==> config.mk <==
export PLATFORM = asap7
export DESIGN_NAME = rf_wb_arbiter
export DESIGN_NICKNAME = d
export VERILOG_FILES = /design/src/rtl/rf_wb_arbiter.sv
export SDC_FILE = /design/constraint.sdc
export NUM_CORES = 1
export LEC_CHECK = 0
export BUFFER_PORTS_ARGS = -buffer_cell BUFx2_ASAP7_75t_R
export CORE_ASPECT_RATIO = 1.25
export CORE_MARGIN = 2.5
export CORE_UTILIZATION = 45
export CORNER = TC
export DETAILED_ROUTE_END_ITERATION = 7
export GPL_TIMING_DRIVEN = 0
export PLACE_DENSITY = 0.67
export SLEW_MARGIN = 25
export SYNTH_ARGS = -nofsm -noshare
export SYNTH_HDL_FRONTEND = slang
export SYNTH_SLANG_ARGS = --single-unit
==> constraint.sdc <==
# times in ps, capacitances in fF
create_clock -name clk -period 1030 [get_ports clk]
set_clock_uncertainty 20 [all_clocks]
set_input_delay 103 -clock clk [delete_from_list [all_inputs] [get_ports clk]]
set_output_delay 103 -clock clk [all_outputs]
set_load 2 [all_outputs]
==> src/rtl/rf_wb_arbiter.sv <==
// rf_wb_arbiter: shares the register-file write port between the single-cycle
// ALU/load writeback path and a multi-cycle MDU. MDU results are buffered in a
// small FIFO and drained on cycles when the ALU is idle. A busy scoreboard of
// outstanding MDU destinations stalls the core on RAW/WAW/issue hazards, and a
// starvation counter forces a drain when the ALU monopolises the port.
module rf_wb_arbiter #(
  parameter int DATA_W       = 32,
  parameter int ADDR_W       = 5,
  parameter int FIFO_DEPTH   = 2,
  parameter int STARVE_LIMIT = 4
) (
  input  logic              clk,
  input  logic              rst,
  input  logic              alu_wr_en,
  input  logic [ADDR_W-1:0] alu_rw,
  input  logic [DATA_W-1:0] alu_data,
  input  logic [ADDR_W-1:0] ra,
  input  logic [ADDR_W-1:0] rb,
  input  logic              issue_valid,
  input  logic [ADDR_W-1:0] issue_rw,
  input  logic              md_valid,
  input  logic [ADDR_W-1:0] md_rw,
  input  logic [DATA_W-1:0] md_data,
  output logic              md_ready,
  output logic              rf_regWr,
  output logic [ADDR_W-1:0] rf_Rw,
  output logic [DATA_W-1:0] rf_busW,
  output logic              stall,
  output logic [31:0]       busy_vec
);

  localparam int PTR_W = (FIFO_DEPTH > 2) ? $clog2(FIFO_DEPTH) : 1;
  localparam int CNT_W = $clog2(FIFO_DEPTH + 1);
  localparam int STV_W = $clog2(STARVE_LIMIT + 1);

  // FIFO storage and bookkeeping
  logic [ADDR_W-1:0] fifoRw   [FIFO_DEPTH];
  logic [DATA_W-1:0] fifoData [FIFO_DEPTH];
  logic [PTR_W-1:0]  rdPtrR;
  logic [PTR_W-1:0]  wrPtrR;
  logic [CNT_W-1:0]  countR;
  logic [CNT_W-1:0]  countNextS;
  logic              mdReadyR;

  // Scoreboard, starvation tracking and last-driven write port values
  logic [31:0]       busyR;
  logic [31:0]       busyNextS;
  logic [STV_W-1:0]  starveR;
  logic [STV_W-1:0]  starveNextS;
  logic              forceDrainR;
  logic [ADDR_W-1:0] lastRwR;
  logic [DATA_W-1:0] lastDataR;

  logic              emptyS;
  logic              pushS;
  logic              popS;
  logic              issueS;
  logic              stallS;
  logic [ADDR_W-1:0] headRwS;
  logic [DATA_W-1:0] headDataS;

  assign headRwS   = fifoRw[rdPtrR];
  assign headDataS = fifoData[rdPtrR];
  assign md_ready  = mdReadyR;
  assign busy_vec  = busyR;
  assign stall     = stallS;

  // FIFO handshake decode and next occupancy; a zero destination is swallowed
  always_comb begin
    emptyS = (countR == {CNT_W{1'b0}});
    pushS  = md_valid && mdReadyR && (md_rw != {ADDR_W{1'b0}});
    popS   = !alu_wr_en && !emptyS;
    case ({pushS, popS})
      2'b10:   countNextS = countR + CNT_W'(1);
      2'b01:   countNextS = countR - CNT_W'(1);
      default: countNextS = countR;
    endcase
  end

  // Hazard detection; busy bit 0 is never set so R0 never stalls
  always_comb begin
    stallS = forceDrainR
           | busyR[ra]
           | busyR[rb]
           | (alu_wr_en & busyR[alu_rw])
           | (issue_valid & busyR[issue_rw]);
    issueS = issue_valid && !stallS && (issue_rw != {ADDR_W{1'b0}});
  end

  // Scoreboard next state: set on accepted issue, clear on commit of the head
  always_comb begin
    busyNextS = 32'd0;
    for (int i = 1; i < 32; i++) begin
      busyNextS[i] = (busyR[i] | (issueS && (issue_rw == ADDR_W'(i))))
                   & ~(popS && (headRwS == ADDR_W'(i)));
    end
  end

  // Starvation counter next state: counts cycles a waiting result loses the port
  always_comb begin
    if (popS || emptyS) begin
      starveNextS = {STV_W{1'b0}};
    end else if (alu_wr_en && (starveR != STV_W'(STARVE_LIMIT))) begin
      starveNextS = starveR + STV_W'(1);
    end else begin
      starveNextS = starveR;
    end
  end

  // Write port mux: ALU has absolute priority, otherwise drain the FIFO head
  always_comb begin
    if (rst) begin
      rf_regWr = 1'b0;
      rf_Rw    = lastRwR;
      rf_busW  = lastDataR;
    end else if (alu_wr_en) begin
      rf_regWr = 1'b1;
      rf_Rw    = alu_rw;
      rf_busW  = alu_data;
    end else if (!emptyS) begin
      rf_regWr = 1'b1;
      rf_Rw    = headRwS;
      rf_busW  = headDataS;
    end else begin
      rf_regWr = 1'b0;
      rf_Rw    = lastRwR;
      rf_busW  = lastDataR;
    end
  end

  // FIFO pointers, occupancy and registered ready flag
  always_ff @(posedge clk or posedge rst) begin
    if (rst) begin
      rdPtrR   <= {PTR_W{1'b0}};
      wrPtrR   <= {PTR_W{1'b0}};
      countR   <= {CNT_W{1'b0}};
      mdReadyR <= 1'b0;
    end else begin
      if (pushS) begin
        wrPtrR <= (wrPtrR == PTR_W'(FIFO_DEPTH - 1)) ? {PTR_W{1'b0}} : wrPtrR + PTR_W'(1);
      end
      if (popS) begin
        rdPtrR <= (rdPtrR == PTR_W'(FIFO_DEPTH - 1)) ? {PTR_W{1'b0}} : rdPtrR + PTR_W'(1);
      end
      countR   <= countNextS;
      mdReadyR <= (countNextS != CNT_W'(FIFO_DEPTH));
    end
  end

  // FIFO payload storage; contents are meaningless while the FIFO is empty
  always_ff @(posedge clk) begin
    if (pushS) begin
      fifoRw[wrPtrR]   <= md_rw;
      fifoData[wrPtrR] <= md_data;
    end
  end

  // Scoreboard, starvation counter and forced-drain flag
  always_ff @(posedge clk or posedge rst) begin
    if (rst) begin
      busyR       <= 32'd0;
      starveR     <= {STV_W{1'b0}};
      forceDrainR <= 1'b0;
    end else begin
      busyR   <= busyNextS;
      starveR <= starveNextS;
      if (popS) begin
        forceDrainR <= 1'b0;
      end else if (starveNextS == STV_W'(STARVE_LIMIT)) begin
        forceDrainR <= 1'b1;
      end
    end
  end

  // Remember the last address/data driven so idle cycles hold them
  always_ff @(posedge clk or posedge rst) begin
    if (rst) begin
      lastRwR   <= {ADDR_W{1'b0}};
      lastDataR <= {DATA_W{1'b0}};
    end else if (rf_regWr) begin
      lastRwR   <= rf_Rw;
      lastDataR <= rf_busW;
    end
  end

endmodule

==> asap7_excerpts/config.mk <==
# Excerpt of asap7/config.mk
# A value set with ?= is a default, which the design's own settings replace.
export DONT_USE_CELLS          = *x1p*_ASAP7* *xp*_ASAP7*
export DONT_USE_CELLS          += SDF* ICG*
export PLACE_DENSITY ?= 0.60
export MIN_ROUTING_LAYER       ?= M2
export MIN_CLK_ROUTING_LAYER   ?= M4
export MAX_ROUTING_LAYER       ?= M7
==> asap7_excerpts/tech.lef <==
# Excerpt of asap7/lef/asap7_tech_1x_201209.lef
LAYER M2
  TYPE ROUTING ;
  DIRECTION HORIZONTAL ;
  WIDTH 0.018 ;
  PITCH 0.045 0.036 ;
END M2
LAYER M3
  TYPE ROUTING ;
  DIRECTION VERTICAL ;
  PITCH 0.036 ;
  WIDTH 0.018 ;
END M3
LAYER M4
  TYPE ROUTING ;
  DIRECTION HORIZONTAL ;
  PITCH 0.048 ;
  WIDTH 0.024 ;
END M4
LAYER M5
  TYPE ROUTING ;
  DIRECTION VERTICAL ;
  PITCH 0.048 ;
  WIDTH 0.024 ;
END M5
LAYER M6
  TYPE ROUTING ;
  DIRECTION HORIZONTAL ;
  PITCH 0.064 ;
  WIDTH 0.032 ;
END M6
LAYER M7
  TYPE ROUTING ;
  DIRECTION VERTICAL ;
  PITCH 0.064 ;
  WIDTH 0.032 ;
  TYPE ROUTING ;
  DIRECTION VERTICAL ;
END M7
# Excerpt of asap7/lef/asap7sc7p5t_28_R_1x_220121a.lef
SITE asap7sc7p5t
  CLASS CORE ;
  SIZE 0.054 BY 0.270 ;
END asap7sc7p5t
==> asap7_excerpts/setRC.tcl <==
# Excerpt of asap7/setRC.tcl
# Resistance in kohm and capacitance in fF, per um of wire. Final timing uses extracted values instead.
set_layer_rc -layer M2 -resistance 4.62311E-02 -capacitance 1.84542E-01
set_layer_rc -layer M3 -resistance 3.63251E-02 -capacitance 1.53955E-01
set_layer_rc -layer M4 -resistance 2.03083E-02 -capacitance 1.89434E-01
set_layer_rc -layer M5 -resistance 1.93005E-02 -capacitance 1.71593E-01
set_layer_rc -layer M6 -resistance 1.18619E-02 -capacitance 1.76146E-01
set_layer_rc -layer M7 -resistance 1.25311E-02 -capacitance 1.47030E-01
set_wire_rc -signal -resistance 3.23151E-02 -capacitance 1.73323E-01
set_wire_rc -clock -resistance 5.13971E-02 -capacitance 1.44549E-01
==> asap7_excerpts/cells.lib <==
/* Excerpt of the cell library that the flow read, with its values unchanged. Cells: for some kinds
   of gate, the type with the most instances after synthesis (run 1). Some cells of the worst setup
   path after layout (run 1) are included. Some of that path's arcs have their delay table, with
   only the index points near the path's slews and loads. The other tables are samples, cut to their
   first index points. Units and nominal conditions, the same in each file, are given once.
   Everything else is left out. */
/* asap7/lib/NLDM/asap7sc7p5t_AO_RVT_TT_nldm_211120.lib.gz */
library (asap7sc7p5t_AO_RVT_TT_nldm_211120) {
  delay_model : table_lookup;
  capacitive_load_unit (1,ff);
  leakage_power_unit : "1pW";
  time_unit : "1ps";
  voltage_unit : "1V";
  nom_temperature : 25;
  nom_voltage : 0.7;
  operating_conditions (PVT_0P7V_25C) {
    process : 1;
    temperature : 25;
    voltage : 0.7;
  }
  cell (AO21x1_ASAP7_75t_R) {
    area : 0.08748;
    leakage_power () {
      value : 121.333;
    }
    pin (Y) {
      direction : output;
      function : "(A1 * A2) + (B)";
      max_capacitance : 46.08;
    }
    pin (A1) {
      direction : input;
      capacitance : 0.556025;
    }
    pin (A2) {
      direction : input;
      capacitance : 0.57002;
    }
    pin (B) {
      direction : input;
      capacitance : 0.570737;
    }
  }
}
/* asap7/lib/NLDM/asap7sc7p5t_INVBUF_RVT_TT_nldm_220122.lib.gz */
library (asap7sc7p5t_INVBUF_RVT_TT_nldm_211120) {
  lu_table_template (delay_template_7x7_x1) {
    variable_1 : input_net_transition;
    variable_2 : total_output_net_capacitance;
  }
  cell (BUFx2_ASAP7_75t_R) {
    area : 0.0729;
    leakage_power () {
      value : 136.426;
    }
    pin (Y) {
      direction : output;
      function : "A";
      max_capacitance : 92.16;
      timing () {
        related_pin : "A";
        timing_sense : positive_unate;
        timing_type : combinational;
        cell_fall (delay_template_7x7_x1) {
          index_1 ("10, 20");
          index_2 ("1.44, 2.88");
          values ( \
            "20.1543, 23.2247", \
            "23.8343, 26.8191" \
          );
        }
      }
    }
    pin (A) {
      direction : input;
      capacitance : 0.534279;
    }
  }
}
/* asap7/lib/NLDM/asap7sc7p5t_OA_RVT_TT_nldm_211120.lib.gz */
library (asap7sc7p5t_OA_RVT_TT_nldm_211120) {
  lu_table_template (delay_template_7x7_x1) {
    variable_1 : input_net_transition;
    variable_2 : total_output_net_capacitance;
  }
  cell (OA211x2_ASAP7_75t_R) {
    area : 0.11664;
    pin (Y) {
      direction : output;
      function : "(A1 * B * C) + (A2 * B * C)";
      max_capacitance : 92.16;
      timing () {
        related_pin : "A1";
        timing_sense : positive_unate;
        timing_type : combinational;
        cell_fall (delay_template_7x7_x1) {
          index_1 ("20, 40");
          index_2 ("1.44, 2.88");
          values ( \
            "35.2463, 39.199", \
            "40.2139, 44.1153" \
          );
        }
      }
    }
    pin (A1) {
      direction : input;
      capacitance : 0.488092;
    }
    pin (A2) {
      direction : input;
      capacitance : 0.516908;
    }
    pin (B) {
      direction : input;
      capacitance : 0.393812;
    }
    pin (C) {
      direction : input;
      capacitance : 0.404454;
    }
  }
}
/* asap7/lib/NLDM/asap7sc7p5t_SEQ_RVT_TT_nldm_220123.lib */
library (asap7sc7p5t_SEQ_RVT_TT_nldm_220123) {
  lu_table_template (delay_template_7x7) {
    variable_1 : input_net_transition;
    variable_2 : total_output_net_capacitance;
  }
  power_lut_template (passive_power_template_7x1) {
    variable_1 : input_transition_time;
  }
  cell (DFFASRHQNx1_ASAP7_75t_R) {
    area : 0.37908;
    leakage_power () {
      value : 288.555;
    }
    pin (QN) {
      direction : output;
      function : "IQN";
      max_capacitance : 46.08;
      timing () {
        related_pin : "CLK";
        timing_sense : non_unate;
        timing_type : rising_edge;
        cell_rise (delay_template_7x7) {
          index_1 ("5, 10, 20");
          index_2 ("2.88, 5.76, 11.52");
          values ( \
            "65.0016, 79.1087, 103.387", \
            "66.7304, 80.8384, 105.117", \
            "70.0939, 84.197, 108.496" \
          );
        }
      }
    }
    pin (CLK) {
      direction : input;
      capacitance : 0.462899;
      internal_power () {
        when : "(!D * !RESETN * !SETN * !QN)";
        rise_power (passive_power_template_7x1) {
          index_1 ("5, 10");
          values ( \
            "0.267014, 0.264108" \
          );
        }
      }
    }
    pin (D) {
      direction : input;
      capacitance : 0.561679;
    }
    pin (RESETN) {
      direction : input;
      capacitance : 0.73979;
    }
    pin (SETN) {
      direction : input;
      capacitance : 1.07945;
    }
    ff (IQN,IQNN) {
      clear : "!SETN";
      clocked_on : "CLK";
      next_state : "!D";
      preset : "!RESETN";
    }
  }
}
/* asap7/lib/NLDM/asap7sc7p5t_SIMPLE_RVT_TT_nldm_211120.lib.gz */
library (asap7sc7p5t_SIMPLE_RVT_TT_nldm_211120) {
  lu_table_template (delay_template_7x7_x1) {
    variable_1 : input_net_transition;
    variable_2 : total_output_net_capacitance;
  }
  cell (AND3x1_ASAP7_75t_R) {
    area : 0.08748;
    pin (Y) {
      direction : output;
      function : "(A * B * C)";
      max_capacitance : 46.08;
      timing () {
        related_pin : "B";
        timing_sense : positive_unate;
        timing_type : combinational;
        cell_fall (delay_template_7x7_x1) {
          index_1 ("10, 20, 40");
          index_2 ("0.72, 1.44");
          values ( \
            "16.3601, 19.0343", \
            "19.7583, 22.4385", \
            "24.8667, 27.6454" \
          );
        }
      }
    }
    pin (A) {
      direction : input;
      capacitance : 0.589755;
    }
    pin (B) {
      direction : input;
      capacitance : 0.553015;
    }
    pin (C) {
      direction : input;
      capacitance : 0.55229;
    }
  }
  cell (NAND2x1_ASAP7_75t_R) {
    area : 0.08748;
    leakage_power () {
      value : 91.2355;
    }
    pin (Y) {
      direction : output;
      function : "(!A) + (!B)";
      max_capacitance : 46.08;
    }
    pin (A) {
      direction : input;
      capacitance : 0.990183;
    }
    pin (B) {
      direction : input;
      capacitance : 0.990331;
    }
  }
  cell (NOR2x1_ASAP7_75t_R) {
    area : 0.08748;
    leakage_power () {
      value : 82.0628;
    }
    pin (Y) {
      direction : output;
      function : "(!A * !B)";
      max_capacitance : 46.08;
    }
    pin (A) {
      direction : input;
      capacitance : 1.00136;
    }
    pin (B) {
      direction : input;
      capacitance : 1.01718;
    }
  }
}
# Yosys cells after proc, flatten, opt, wreduce, memory -nomap -nowiden
# Memory sizes are Yosys's and may differ from the RTL's.
# Index checks and enable logic that the tools add are counted.
# W data, S select, Z words.
[word_totals] ff_bits=77 ramBits=74 input_bits=94 out_inout_bits=72 word_cells=288 n_memories=2
[memory_table] name="fifoData" words=2 word_bits=32 rd=1 rd_ports_with_merged_regs=0 wr=1 line_no="38" text="logic [DATA_W-1:0] fifoData [FIFO_DEPTH];"
[memory_table] name="fifoRw" words=2 word_bits=5 rd=1 rd_ports_with_merged_regs=0 wr=1 line_no="37" text="logic [ADDR_W-1:0] fifoRw [FIFO_DEPTH];"
[op_classes] add_sub_neg=5 magnitude_cmp=4 eq_ne=67 muxes=26 n_bitwise=99 reduce_logical=76
[ops] op="$eq A5 B5 Y1 const B" count=32
[ops] op="$mux W32" count=3
[ops] op="$eq A5 B4 Y1 const B" count=16
[ops] op="$logic_and A1 B1 Y1" count=68
[ops] op="$eq A5 B3 Y1 const B" count=8
[ops] op="$or A1 B1 Y1" count=35
[ops] op="$and A1 B1 Y1" count=33
[ops] op="$not A1 Y1" count=31
[ops] op="$lt A5 B6 Y1 const B" count=4
[ops] op="$bmux W1 S5" count=4
[ops] op="$eq A5 B2 Y1 const B" count=4
[ops] op="$mux W5" count=3
[ops] op="$mux W1" count=13
[ops] op="$eq A5 B1 Y1 const B" count=2
[ops] op="$reduce_bool A5 Y1" count=2
[ops] op="$mux W3" count=2
[ops] op="$pmux W2 S2" count=1
[ops] op="$add A3 B1 Y3 const B" count=1
[ops] op="$eq A3 B3 Y1 const B" count=1
[ops] op="$logic_not A1 Y1" count=3
[ops] op="$ne A3 B3 Y1 const B" count=1
[ops] op="$add A1 B1 Y1 const B" count=2
[ops] op="$add A2 B1 Y2 const B" count=1
[ops] op="$eq A2 B1 Y1 const B" count=1
[ops] op="other kinds (6)" count=6

# Depth between registers and ports, before layout
# Gate-level depths: netlist (run 1).
[depth] depth_word=12 ltp_mapped=11

# Worst setup path after synthesis (run 1)
# OpenSTA, ideal clock, no wires.
[synth_timing] kind="input port to output port" startpoint="input port alu_rw[0]" endpoint="output port stall" arrival_time_ps=323.5 required_time_ps=907.0 setup_slack_ps=583.5 stages=8 n_path_buf=2 path_cell_list="BUFx6f BUFx6f OA211x2 OR4x1 AOI22x1 AND5x2 INVx1 OR3x1"
[synth_via] elab_chain_cells=5
[synth_rtl] item="from (decl)" line_no="15" text="input logic [ADDR_W-1:0] alu_rw,"
[synth_rtl] item="$bmux W1 S5" line_no="85" text="| (alu_wr_en & busyR[alu_rw])"
[synth_rtl] item="$mux W1 (not written as such)" line_no="85"
[synth_rtl] item="$and A1 B1 Y1" line_no="85"
[synth_rtl] item="$or A1 B1 Y1" line_no="85"
[synth_rtl] item="$or A1 B1 Y1" line_no="86" text="| (issue_valid & busyR[issue_rw]);"
[synth_rtl] item="to (decl)" line_no="28" text="output logic stall,"
# No other way between the ends. The select of a mux whose other input is x is not followed.

# Worst setup path after layout (run 1)
[layout_timing] startpoint="register busyR[5] (netlist: busy_vec[5])" endpoint="output port stall"
[layout_via] elab_chain_cells=6 elab_cells_between_ends=14 classes_between="8 x mux; 6 x bitwise"
[layout_rtl] item="from (decl)" line_no="46" text="logic [31:0] busyR;"
[layout_rtl] item="from (signal assigned)" line_no="165" text="busyR <= busyNextS;"
[layout_rtl] item="$bmux W1 S5" line_no="83" text="| busyR[ra]"
[layout_rtl] item="$mux W1 (not written as such)" line_no="83"
[layout_rtl] item="$or A1 B1 Y1" line_no="83"
[layout_rtl] item="$or A1 B1 Y1" line_no="84" text="| busyR[rb]"
[layout_rtl] item="$or A1 B1 Y1" line_no="85"
[layout_rtl] item="$or A1 B1 Y1 (*)" line_no="86"
# Mark *: on every way between the ends. The rest lies on a longest branch, timed or not. The select of a mux whose other input is x is not followed.

# Use of the excerpt's cells after synthesis (run 1)
[synth_cells_by_type] cell="AO21x1" count=174 total_area_um2=15.222
[synth_cells_by_type] cell="NAND2x1" count=125 total_area_um2=10.935
[synth_cells_by_type] cell="NOR2x1" count=121 total_area_um2=10.585
[synth_cells_by_type] cell="DFFASRHQNx1" count=77 total_area_um2=29.189
[synth_cells_by_type] cell="BUFx2" count=60 total_area_um2=4.374
[synth_cells_by_type] cell="OA211x2" count=51 total_area_um2=5.949
[synth_cells_by_type] cell="AND3x1" count=29 total_area_um2=2.537
[synth_cells_by_type] cell="types not in the excerpt (33)" count=361 total_area_um2=50.476
[synth_cells_by_type] cell="all cells" count=998 total_area_um2=129.266

# Worst setup path after layout (run 1), arc by arc
# With extracted wires. A load is pins plus wire; the timer also models wire resistance, so a delay can differ from the table's value at that load.
[layout_path_start] kind="flip-flop to output port" launch_clock_arrival_ps=83.9
[layout_path_arcs] cell="DFFASRHQNx1" arc="CLK->QN" edges="rise->rise" input_wire_delay_ps=0.0 input_transition_ps=14.3 load_fF=4.73 cell_delay_ps=76.9
[layout_path_arcs] cell="INVx1" arc="A->Y" edges="rise->fall" input_wire_delay_ps=0.6 input_transition_ps=57.3 load_fF=2.59 cell_delay_ps=26.5
[layout_path_arcs] cell="OA211x2" arc="A1->Y" edges="fall->fall" input_wire_delay_ps=0.4 input_transition_ps=31.1 load_fF=0.76 cell_delay_ps=36.1
[layout_path_arcs] cell="OR4x1" arc="C->Y" edges="fall->fall" input_wire_delay_ps=0.1 input_transition_ps=13.0 load_fF=0.72 cell_delay_ps=37.6
[layout_path_arcs] cell="AND3x1" arc="B->Y" edges="fall->fall" input_wire_delay_ps=0.1 input_transition_ps=14.0 load_fF=1.10 cell_delay_ps=19.1
[layout_path_arcs] cell="NAND2x1" arc="A->Y" edges="fall->rise" input_wire_delay_ps=0.1 input_transition_ps=10.9 load_fF=1.01 cell_delay_ps=13.6
[layout_path_arcs] cell="AND5x2" arc="B->Y" edges="rise->rise" input_wire_delay_ps=0.1 input_transition_ps=15.8 load_fF=5.08 cell_delay_ps=45.6
[layout_path_arcs] cell="INVx1" arc="A->Y" edges="rise->fall" input_wire_delay_ps=0.7 input_transition_ps=32.7 load_fF=0.64 cell_delay_ps=11.6
[layout_path_arcs] cell="OR3x1" arc="A->Y" edges="fall->fall" input_wire_delay_ps=0.0 input_transition_ps=12.1 load_fF=0.57 cell_delay_ps=26.6
[layout_path_arcs] cell="BUFx2" arc="A->Y" edges="fall->fall" input_wire_delay_ps=0.0 input_transition_ps=10.8 load_fF=2.81 cell_delay_ps=23.1
[layout_capture] arrival_time_ps=403.5 required_time_ps=907.0 setup_slack_ps=503.5

==> results of run 1 <==
[power by group through the flow]
stage                     logic [W]  clock network, W  registers, W
after floorplan            0.000370                 0      0.000374
after global placement     0.000461                 0      0.000383
after detailed placement   0.000465                 0      0.000384
after CTS                  0.000467          0.000155      0.000379
after global routing       0.000489          0.000161      0.000384
final                      0.000464          0.000153      0.000379
[kinds of logic after synthesis]
kind of cell / Yosys count
buf+inv: 136
other cells: 2
simple gates: 377
flops: 151
compound gates: 326
xor+xnor: 6
[state kept, by name (all words and copies together), names as in the netlist]
signal       count
lastRwR          5
countR           2
rdPtrR           1
md_ready         1
fifoData        64
wrPtrR           1
fifoRw          10
lastDataR       32
busy_vec        31
forceDrainR      1
starveR          3
[synthesized netlist by cell type]
| cell type | number |
|---|---|
| BUFx2 | 60 |
| BUFx12f | 4 |
| AND5x2 | 1 |
| INVx1 | 58 |
| INVx3 | 1 |
| DFFHQNx1 | 74 |
| INVx2 | 3 |
| OA211x2 | 51 |
| AND3x2 | 1 |
| NAND2x2 | 2 |
| NAND2x1 | 125 |
| AO21x1 | 174 |
| BUFx3 | 2 |
| NOR2x1 | 121 |
| OA33x2 | 1 |
| OA21x2 | 8 |
| OR5x1 | 2 |
| NAND3x1 | 1 |
| AO221x2 | 1 |
| XNOR2x2 | 3 |
| AND4x1 | 2 |
| OR3x1 | 26 |
| AND3x1 | 29 |
| AND2x2 | 47 |
| OAI21x1 | 8 |
| DFFASRHQNx1 | 77 |
| AOI21x1 | 8 |
| OR2x2 | 2 |
| BUFx6f | 6 |
| AO221x1 | 2 |
| OA22x2 | 8 |
| OR4x1 | 16 |
| BUFx4f | 2 |
| AOI22x1 | 5 |
| OAI22x1 | 26 |
| NOR3x1 | 2 |
| XOR2x2 | 3 |
| TIELOx1 | 1 |
| AO32x1 | 34 |
| TIEHIx1 | 1 |
[per-layer routing]
metal	up-vias	share of wire	wire, um	global-route usage
M1	3900	-	-	-
M2	5530	0.35	1220	0.169
M3	622	0.48	1690	0.173
M4	118	0.12	434	0.0461
M5	2	0.055	195	0.0339
M6	0	0	0	0
M7	-	0	0	0
[path summary, 6_finish.rpt]
check	slack (ps)	start	cells past startpoint	to
max reg2reg	652	busy_vec[22]$_DFF_PP0_	9	busy_vec[19]$_DFF_PP0_
min reg2reg	40	lastRwR[3]$_DFFE_PP0P_	1	lastRwR[3]$_DFFE_PP0P_
min	20	md_data[14]	2	fifoData[0][14]$_DFFE_PP_
max in group asynchronous	831	rst	6	busy_vec[3]$_DFF_PP0_
max	503	busy_vec[5]$_DFF_PP0_	9	stall
min in group asynchronous	34	rst	3	countR[0]$_DFF_PP0_
[critical path, delay by kind of cell, from the launching register on]
kind                   cells  cell delay, ps
AOI/OAI and AO/OA          1              36
buffers and inverters      3              61
DFF                        1              77
and+or+nand+nor            5             143
[cell usage in the layout, fill, tap and decap left out, types with 16 or more instances in the layout]
cell type	Yosys	final
NAND2x1	125	125
OR4x1	16	16
AO32x1	34	34
AND2x2	47	47
OAI22x1	26	26
OR3x1	26	26
OA211x2	51	51
INVx1	58	58
BUFx2	60	221
BUFx10	0	17
DFFASRHQNx1	77	77
NOR2x1	121	121
DFFHQNx1	74	74
AND3x1	29	29
TIEHIx1	1	77
AO21x1	174	174
[area by class of cell]
class,instances,area (sq um)
sequential,151,50.8
tap,138,4.02
clock buffer,26,4.42
timing repair buffer,162,12.4
clock inverter,6,0.467
multi-input combinational,709,68.9
fill,1598,128
tie,78,3.41
inverter,62,2.78
buffer,74,6.72
[metrics by stage]
stage,hold slack (ps),instances,area [sq um],util
6_report,20.1,1406,154,0.547
5_1_grt,13.0,1406,154,0.547
3_3_place_gp,36.9,1371,148,0.526
4_1_cts,15.7,1406,154,0.547
3_5_place_dp,40.3,1374,149,0.529
2_1_floorplan,34.9,1074,133,-
==> impl_metrics.csv, run 1 <==
group,metric,value,unit
global_routing,grt_pass1_vias,9325,
floorplan,die_x,20.2,um
sta,period_minus_slack,527,ps
global_routing,grtUsageTotal,0.0863,
sta,tightest_slew,78.7,ps
floorplan,die_area,483,sq um
finish,nNetsFinal,1349,
setup_path,cp-end-kind,"output pin",
synth,synth_xor_area_frac,0.00744,
floorplan,core,282,sq um
sta,rsz0062_at_grt,"false",
synth,synth_comb_area_leader,"compound AO/OA/AOI/OAI gates",
floorplan,fp.dieH,23.9,um
clock_tree,cts_setup_buffers,0,
run_status,status,"finished, final reports clean",
setup_path,setup.worst_path.start_class,"register",
route,firstDrtPassIters,4,
floorplan,num_rows,69,
placement,numPortBuffers,159,
clock_tree,clkLatencyLatePin,85,ps
synth,yosys.area.top_type,"DFFASRHQNx1",
synth,syn_area,129,sq um
synth,synth_seq_cells,151,
setup_path,cpMostUsedCell,"INVx1",
floorplan,initial_core_util,0.459,
sta,slew_headroom,0.754,
finish,diodes,0,
route,detail-route-antenna-nets,0,
sta,drv_slew,0,
sta,min_period_over_period,0.511,
clock_tree,clock_sinks,151,
finish,drive_gt1_frac,0.315,
sta,setup-tns-final,0,ps
sta,layout_setup_ws,503,ps
setup_path,max_stage_delay,77,ps
run,cap_violations,0,
clock_tree,cts_root_buf,"BUFx4",
setup_path,crit_chain,"INVx1 > OA211x2 > OR4x1 > AND3x1 > NAND2x1 > AND5x2 > INVx1 > OR3x1 > BUFx2",
route,vias,10200,
pwr,netSwitchingPower,0.000381,W
placement,dp_hpwl,2.85,mm
sta,setup_viol,0,
route,routedWlPerCell,2.52,um
synth,ys_seq_area_frac,0.393,
clock_tree,cts_resized,0,
route,post_drt_via_cell_ratio,7.23,
placement,dp_worst_setup_slack,526,ps
synth,synthDistinctLibCells,40,
pwr,internal_power,0.000615,W
route,drc,0,
sta,hold_violations,0,
synth,synth_cells,998,
sta,fmax,1900,MHz
pwr,powerDensity,6470,nW/um^2
pwr,switching_share,0.383,
clock_tree,htree_levels,4,
hold_path,hp-class,"in2reg",
clock_tree,cts_buffers,17,
clock_tree,cts_hold_buf,0,
clock_tree,cts_tree,"built",
synth,synth_area_leaders,"DFFASRHQNx1 23%, DFFHQNx1 17%, AO21x1 12%, NAND2x1 8.5%, NOR2x1 8.2%",
setup_path,slowest_stage,"DFFASRHQNx1",
finish,area_growth,19.1,%
global_routing,grt_max_degree,35,
floorplan,pin_count,166,
pwr,leakage,113,nW
pwr,total_power,0.000996,W
synth,yosysWarnings,1,
setup_path,worstPathArrival,404,ps
pwr,clock_power_share,0.154,
clock_tree,clk_pin_slew,16,ps
global_routing,overflow,0,
route,drt_iter0_drc,211,
setup_path,cp_max_fo,4,
synth,synth_compound_area_frac,0.264,
placement,place_congestion,0.570,
route,drt_wl_total,3.54,mm
pwr,comb_power_share,0.466,
setup_path,critPathRequiredTime,907,ps
synth,synth-adder-area-share,0,
setup_path,worstSetupPathType,"reg2out",
global_routing,grt_pass1_wl,5.26,mm
synth,synth_top_area_frac,0.226,
pwr,seq_power_share,0.381,
pwr,ir_worst_vdd,1460,uV
synth,yosys.area_share.simple,0.262,
clock_tree,clockBufferDepth,2,
synth,synth_area_per_cell,0.130,sq um
Power figures use the tool's default switching activity.
==> run 2: changes to the inputs <==
--- a/config.mk
+++ b/config.mk
@@ -5,6 +5,7 @@
 export SDC_FILE = /design/constraint.sdc
 export NUM_CORES = 1
 export LEC_CHECK = 0
+export ABC_AREA = 1
 export BUFFER_PORTS_ARGS = -buffer_cell BUFx2_ASAP7_75t_R
 export CORE_ASPECT_RATIO = 1.25
 export CORE_MARGIN = 2.5
==> constraint.sdc (replaced) <==
# times in ps, capacitances in fF
create_clock -name clk -period 520 [get_ports clk]
set_clock_uncertainty 20 [all_clocks]
set_input_delay 52 -clock clk [delete_from_list [all_inputs] [get_ports clk]]
set_output_delay 52 -clock clk [all_outputs]
set_load 2 [all_outputs]
==> run 2 against run 1 <==
Utilization increased by 1.7 points. Final area increased by 18%. Synthesized cell count increased by 12%. Count of clock-buffer cells in the layout decreased by 2. Combinational power increased by 130%. Hold slack got worse by 16 ps. Die area increased by 10%. Sequential share of layout area decreased by 5.0 points. Largest cell class unchanged. Largest power group unchanged.
==> impl_metrics.csv, run 2 <==
group,metric,value,unit
run_status,status,"finished, final reports clean",
finish,area_growth,23.4,%
setup_path,worstPathArrival,428,ps
finish,largest_reg_flops,64,
synth,syn_area,147,sq um
clock_tree,clock_sinks,151,
pwr,powerDensity,11900,nW/um^2
placement,placed_area,167,sq um
floorplan,pin_count,166,
clock_tree,htree_levels,4,
hold_path,holdPathStages,4,
synth,ys.flop_type,"DFFASRHQNx1",
route,vias,11400,
route,post_drt_via_cell_ratio,6.90,
pwr,leakage,133,nW
finish,top_register,"fifoData",
placement,dp_worst_setup_slack,106,ps
sta,whs,4.21,ps
setup_path,setup.worst_path.start_class,"register",
synth,yosys-top-cells-count,"141 x AO21x1, 130 x NOR2x1, 104 x INVx1",
setup_path,crit_chain,"INVx1 > OA21x2 > AOI21x1 > NAND2x1 > NAND2x1 > AOI21x1 > NOR2x1 > NAND2x2 > NOR2x2 > BUFx12f > INVx1 > BUFx2",
finish,final_common_cell,"BUFx2",
setup_path,critPathRequiredTime,448,ps
setup_path,cp-end-kind,"output pin",
setup_path,reg2reg_to,"busy_vec[25]$_DFF_PP0_",
placement,dp_hpwl,3.12,mm
sta,min_period_over_period,0.961,
clock_tree,clkLatencyLatePin,85,ps
global_routing,grt_pass1_wl,6.01,mm
placement,numPortBuffers,155,
setup_path,slowest_stage,"DFFASRHQNx1",
synth,yosysWarnings,1,
global_routing,grtUsageTotal,0.0885,
hold_path,min_to,"fifoData[1][3]$_DFFE_PP_",
clock_tree,clockBufferDepth,2,
sta,layout_setup_ws,20.3,ps
synth,synthArstFlopShare,0.510,
route,firstDrtPassIters,4,
synth,synth_seq_cells,151,
synth,ys_seq_area_frac,0.346,
synth,synthDistinctLibCells,35,
setup_path,path_buf_inv,4,
route,drt_wl_total,4.01,mm
clock_tree,cts_tree,"built",
floorplan,fp.dieH,25.2,um
finish,final_cell_mix,"343 x BUFx2, 141 x AO21x1, 130 x NOR2x1",
hold_path,worstHoldStart,"md_data[3]",
sta,period_minus_slack,500,ps
sta,fmax,2000,MHz
global_routing,grt_max_degree,26,
sta,rsz0062_at_grt,"false",
synth,yosys.area.top_type,"DFFASRHQNx1",
finish,diodes,0,
pwr,ir_worst_vdd,3680,uV
setup_path,crit_family,"buffers and inverters",
route,drc,0,
setup_path,cp_max_fo,10,
finish,fillers,1771,
sta,slew_headroom,0.728,
floorplan,initial_core_util,0.456,
clock_tree,cts_buffers,17,
floorplan,core,322,sq um
placement,place_congestion,0.563,
floorplan,num_rows,74,
clock_tree,cts_root_buf,"BUFx4",
synth,synth_most_common_cell,"AO21x1",
run,cap_violations,0,
global_routing,grt_pass1_vias,10500,
synth,synth_top_area_frac,0.199,
synth,synth_area_per_cell,0.131,sq um
route,drt_iter0_drc,176,
sta,drv_slew,0,
finish,fin_area,181,sq um
hold_path,hp-class,"in2reg",
clock_tree,clk_pin_slew,17,ps
setup_path,max_stage_delay,77,ps
finish,nNetsFinal,1592,
setup_path,worstSetupPathType,"reg2out",
sta,setup-tns-final,0,ps
synth,synth_cells,1118,
floorplan,die_x,21.2,um
setup_path,r2r-start,"busy_vec[16]$_DFF_PP0_",
sta,tightest_slew,86.9,ps
sta,setup_viol,0,
route,routedWlPerCell,2.42,um
route,detail-route-antenna-nets,0,
sta,hold_violations,0,
global_routing,overflow,0,
synth,synth_area_leaders,"DFFASRHQNx1 20%, DFFHQNx1 15%, AO21x1 8.4%, NOR2x1 7.7%, AOI21x1 6.9%",
setup_path,rrSetupSlack,149,ps
setup_path,r2r_cells,12,
finish,finish.utilization,0.563,
floorplan,die_area,533,sq um
finish,drive_gt1_frac,0.347,
-- run 2: cell count changes in the layout (fill, tap and decap cells not counted), sizes merged, moves of 34 or more --
cell and change:
BUF +134, AOI21 +79, AND2 -40, OA21 +49
OA211 -51, AND3 +70, NAND2 -34, INV +57
-- run 2: layout make-up --
cell class                      count  area (sq um)  share of cell area
Buffer                             87          9.05              0.0500
Clock buffer                       24          4.55              0.0251
Clock inverter                      8         0.714             0.00394
Inverter                          117          5.76              0.0318
Multi-Input combinational cell    761          81.1               0.448
Sequential cell                   151          50.8               0.280
Tap cell                          148          4.32              0.0238
Tie cell                           78          3.41              0.0188
Timing Repair Buffer              285          21.5               0.119
-- run 2: how the worst max path moves through the flow --
stage / start / end / depth (start not counted)
final: busy_vec[19]$_DFF_PP0_ / stall / 12
after global routing: busy_vec[19]$_DFF_PP0_ / stall / 12
after CTS: busy_vec[17]$_DFF_PP0_ / stall / 12
after detailed placement: busy_vec[17]$_DFF_PP0_ / stall / 12
after global placement: rst / rf_busW[1] / 5
after floorplan: rst / rf_busW[0] / 4
-- run 2: repair_timing --
item / 4_1_cts / 5_1_grt
resized for setup: 0 / 0
hold buffers: 123 / 1
setup buffers: 0 / 3
endpoints found under the setup margin: 0 / 1
hold endpoints to repair: 108 / 1
-- run 2: kinds of logic (layout without fill, tap and decap cells) --
| family | count (synthesis) | in the layout | share of synthesized area |
|---|---|---|---|
| compound gates | 383 | 383 | 0.279 |
| simple gates | 373 | 373 | 0.268 |
| buf+inv | 204 | 521 | 0.101 |
| flops | 151 | 151 | 0.346 |
| xor+xnor | 5 | 5 | 0.00546 |
| other cells | 2 | 78 | 0.000596 |
-- run 2: worst min-delay path, cell delays in order --
cell and delay [ps]:
BUFx2 15, BUFx2 17, BUFx2 18, OA21x2 23
-- run 2: routing by layer --
layer  vias to the layer above  wire [um]  global-route usage
M1                        4402          -                   -
M4                          95        401              0.0360
M3                         578       2130               0.196
M6                           0          0                   0
M5                           0        107              0.0177
M7                           -          0                   0
M2                        6370       1370               0.176
-- run 2: where the power goes --
part / total (W) / internal (W) / switching, W
Sequential: 0.000739 / 0.000605 / 0.000134
Clock: 0.000325 / 0.000186 / 0.000139
Combinational: 0.00109 / 0.000478 / 0.000611
Total: 0.00215 / 0.00127 / 0.000884
-- run 2: metrics by stage --
stage / std cells / power, W
finish: 1659 / 0.00215
global route: 1659 / 0.00223
CTS: 1655 / 0.00216
detailed placement: 1500 / 0.00182
global placement: 1497 / 0.00180
floorplan: 1194 / 0.00157
==> run 3: changes to the inputs <==
==> constraint.sdc (replaced) <==
# times in ps, capacitances in fF
create_clock -name clk -period 520 [get_ports clk]
set_clock_uncertainty 20 [all_clocks]
set_input_delay 52 -clock clk [delete_from_list [all_inputs] [get_ports clk]]
set_output_delay 52 -clock clk [all_outputs]
set_load 10 [all_outputs]
==> run 3 against run 2 <==
Combinational power increased by 26%. Total power rose by 12%. Final cell count up 1.4%. First-iteration DRC count rose by 0.57%. Utilization is 0.66 points higher. Clock power about the same. Global-route usage hardly changed. Wire length grew 0.55%. Non-clock buffer count rose by 24. Via count is 0.61% higher. Register-to-register slack gained 13 ps. Fmax shrank 1.2%.
==> impl_metrics.csv, run 3 (same netlist as run 2, synthesis figures left out) <==
group,metric,value,unit
setup_path,crit_family,"buffers and inverters",
sta,whs,4.34,ps
pwr,netSwitchingPower,0.00112,W
sta,hold_violations,0,
route,wl_m2,1.38,mm
finish,top_register,"fifoData",
pwr,powerDensity,13200,nW/um^2
pwr,seq_power_share,0.302,
sta,slew_headroom,0.731,
floorplan,initial_core_util,0.456,
sta,setup-tns-final,0,ps
run,cap_violations,0,
floorplan,die_area,533,sq um
floorplan,pin_count,166,
finish,nNetsFinal,1616,
clock_tree,htree_levels,4,
setup_path,worstSetupPathType,"reg2out",
clock_tree,cts_buffers,17,
route,vias,11500,
finish,largest_reg_flops,64,
route,routedWlPerCell,2.40,um
setup_path,slowest_stage,"DFFASRHQNx1",
sta,period_minus_slack,506,ps
clock_tree,cts_tree,"built",
global_routing,grt_pass1_vias,10500,
sta,tightest_slew,86.1,ps
setup_path,cp-end-kind,"output pin",
finish,final_cell_mix,"343 x BUFx2, 141 x AO21x1, 130 x NOR2x1",
route,drt_wl_total,4.04,mm
global_routing,grtUsageTotal,0.0887,
sta,setup_viol,0,
sta,fmax,1980,MHz
setup_path,path_buf_inv,4,
floorplan,core,322,sq um
placement,dp_worst_setup_slack,88.9,ps
floorplan,fp.dieH,25.2,um
route,drt_iter0_drc,177,
route,route.top_layer_used,"M5",
clock_tree,clockBufferDepth,2,
setup_path,crit_chain,"INVx2 > OA21x2 > OAI21x1 > AOI21x1 > NAND2x2 > AOI21x1 > NOR2x1 > NAND2x2 > NOR2x2 > BUFx12f > INVx1 > BUFx2",
global_routing,overflow,0,
clock_tree,clock_sinks,151,
finish,diodes,0,
clock_tree,clkLatencyLatePin,85,ps
setup_path,max_stage_delay,85,ps
finish,fin_cells,1683,
finish,final_common_cell,"BUFx2",
floorplan,num_rows,74,
route,firstDrtPassIters,4,
finish,area_growth,24.9,%
floorplan,die_x,21.2,um
sta,drv_slew,0,
clock_tree,cts_root_buf,"BUFx4",
setup_path,cp_max_fo,10,
setup_path,critPathRequiredTime,448,ps
placement,dp_hpwl,3.12,mm
finish,drive_gt1_frac,0.359,
placement,numPortBuffers,155,
clock_tree,clk_pin_slew,16,ps
hold_path,hp-class,"in2reg",
placement,place_congestion,0.563,
route,post_drt_via_cell_ratio,6.84,
pwr,switching_share,0.461,
setup_path,worstPathArrival,434,ps
pwr,leakage,135,nW
route,drc,0,
route,m4WireLength,396,um
pwr,comb_power_share,0.564,
route,wl_m3,2.15,mm
run_status,status,"finished, final reports clean",
placement,placedCellCount,1500,
pwr,internal_power,0.00130,W
sta,min_period_over_period,0.972,
global_routing,grt_max_degree,26,
pwr,clock_power_share,0.134,
pwr,ir_worst_vdd,7030,uV
setup_path,setup.worst_path.start_class,"register",
sta,layout_setup_ws,14.4,ps
route,detail-route-antenna-nets,0,
global_routing,grt_pass1_wl,6.02,mm
-- run 3: metrics by stage --
step            util  cell area, sq um  power (W)
6_report       0.570               183    0.00242
5_1_grt        0.570               183    0.00250
4_1_cts        0.563               181    0.00238
3_5_place_dp   0.518               167    0.00204
3_3_place_gp   0.515               166    0.00203
2_1_floorplan      -               150    0.00179
-- run 3: routing by layer --
layer	GRT usage	up-vias
M7	0	-
M6	0	0
M5	0.0177	0
M4	0.0360	94
M3	0.197	587
M2	0.176	6386
M1	-	4448
-- run 3: layout make-up --
class                   count  area (sq um)
repair buffers            309          23.6
inverters                 117          5.79
multi-input cells         761          81.1
flip-flops and latches    151          50.8
plain buffers              87          9.05
well taps                 148          4.32
fillers                  1766           138
clock inverters             8         0.714
tie cells                  78          3.41
clock buffers              24          4.55
-- run 3: repair_timing --
item                                    4_1_cts  5_1_grt
endpoints found under the setup margin        1        1
hold endpoints to repair                    108        1
setup buffers                                 1       26
hold buffers                                123        1
gates resized for setup                       0        2
-- run 3: power groups by stage --
stage	sequential [W]	clock [W]	combinational [W]
floorplan	0.000722	0	0.00107
global placement	0.000748	0	0.00128
detailed placement	0.000749	0	0.00129
CTS	0.000738	0.000326	0.00132
global route	0.000737	0.000336	0.00142
finish	0.000730	0.000325	0.00137
-- run 3: final timing paths --
| kind | start | end | slack [ps] | depth (start not counted) |
|---|---|---|---|---|
| max in group asynchronous | rst | busy_vec[7]$_DFF_PP0_ | 307 | 6 |
| max reg2reg | busy_vec[1]$_DFF_PP0_ | busy_vec[25]$_DFF_PP0_ | 162 | 11 |
| min in group asynchronous | rst | lastDataR[30]$_DFFE_PP0P_ | 52 | 4 |
| min reg2reg | forceDrainR$_DFFE_PP0P_ | forceDrainR$_DFFE_PP0P_ | 39 | 1 |
| min | md_data[27] | fifoData[0][27]$_DFFE_PP_ | 4 | 4 |
| max | busy_vec[20]$_DFF_PP0_ | stall | 14 | 12 |
-- run 3: worst reg2reg max path: cells and delay by family, from the launching register on --
kind / cells / stage delay [ps]
buffers and inverters: 2 / 66
AOI/OAI and AO/OA: 5 / 85
and+or+nand+nor: 4 / 80
DFF: 1 / 86
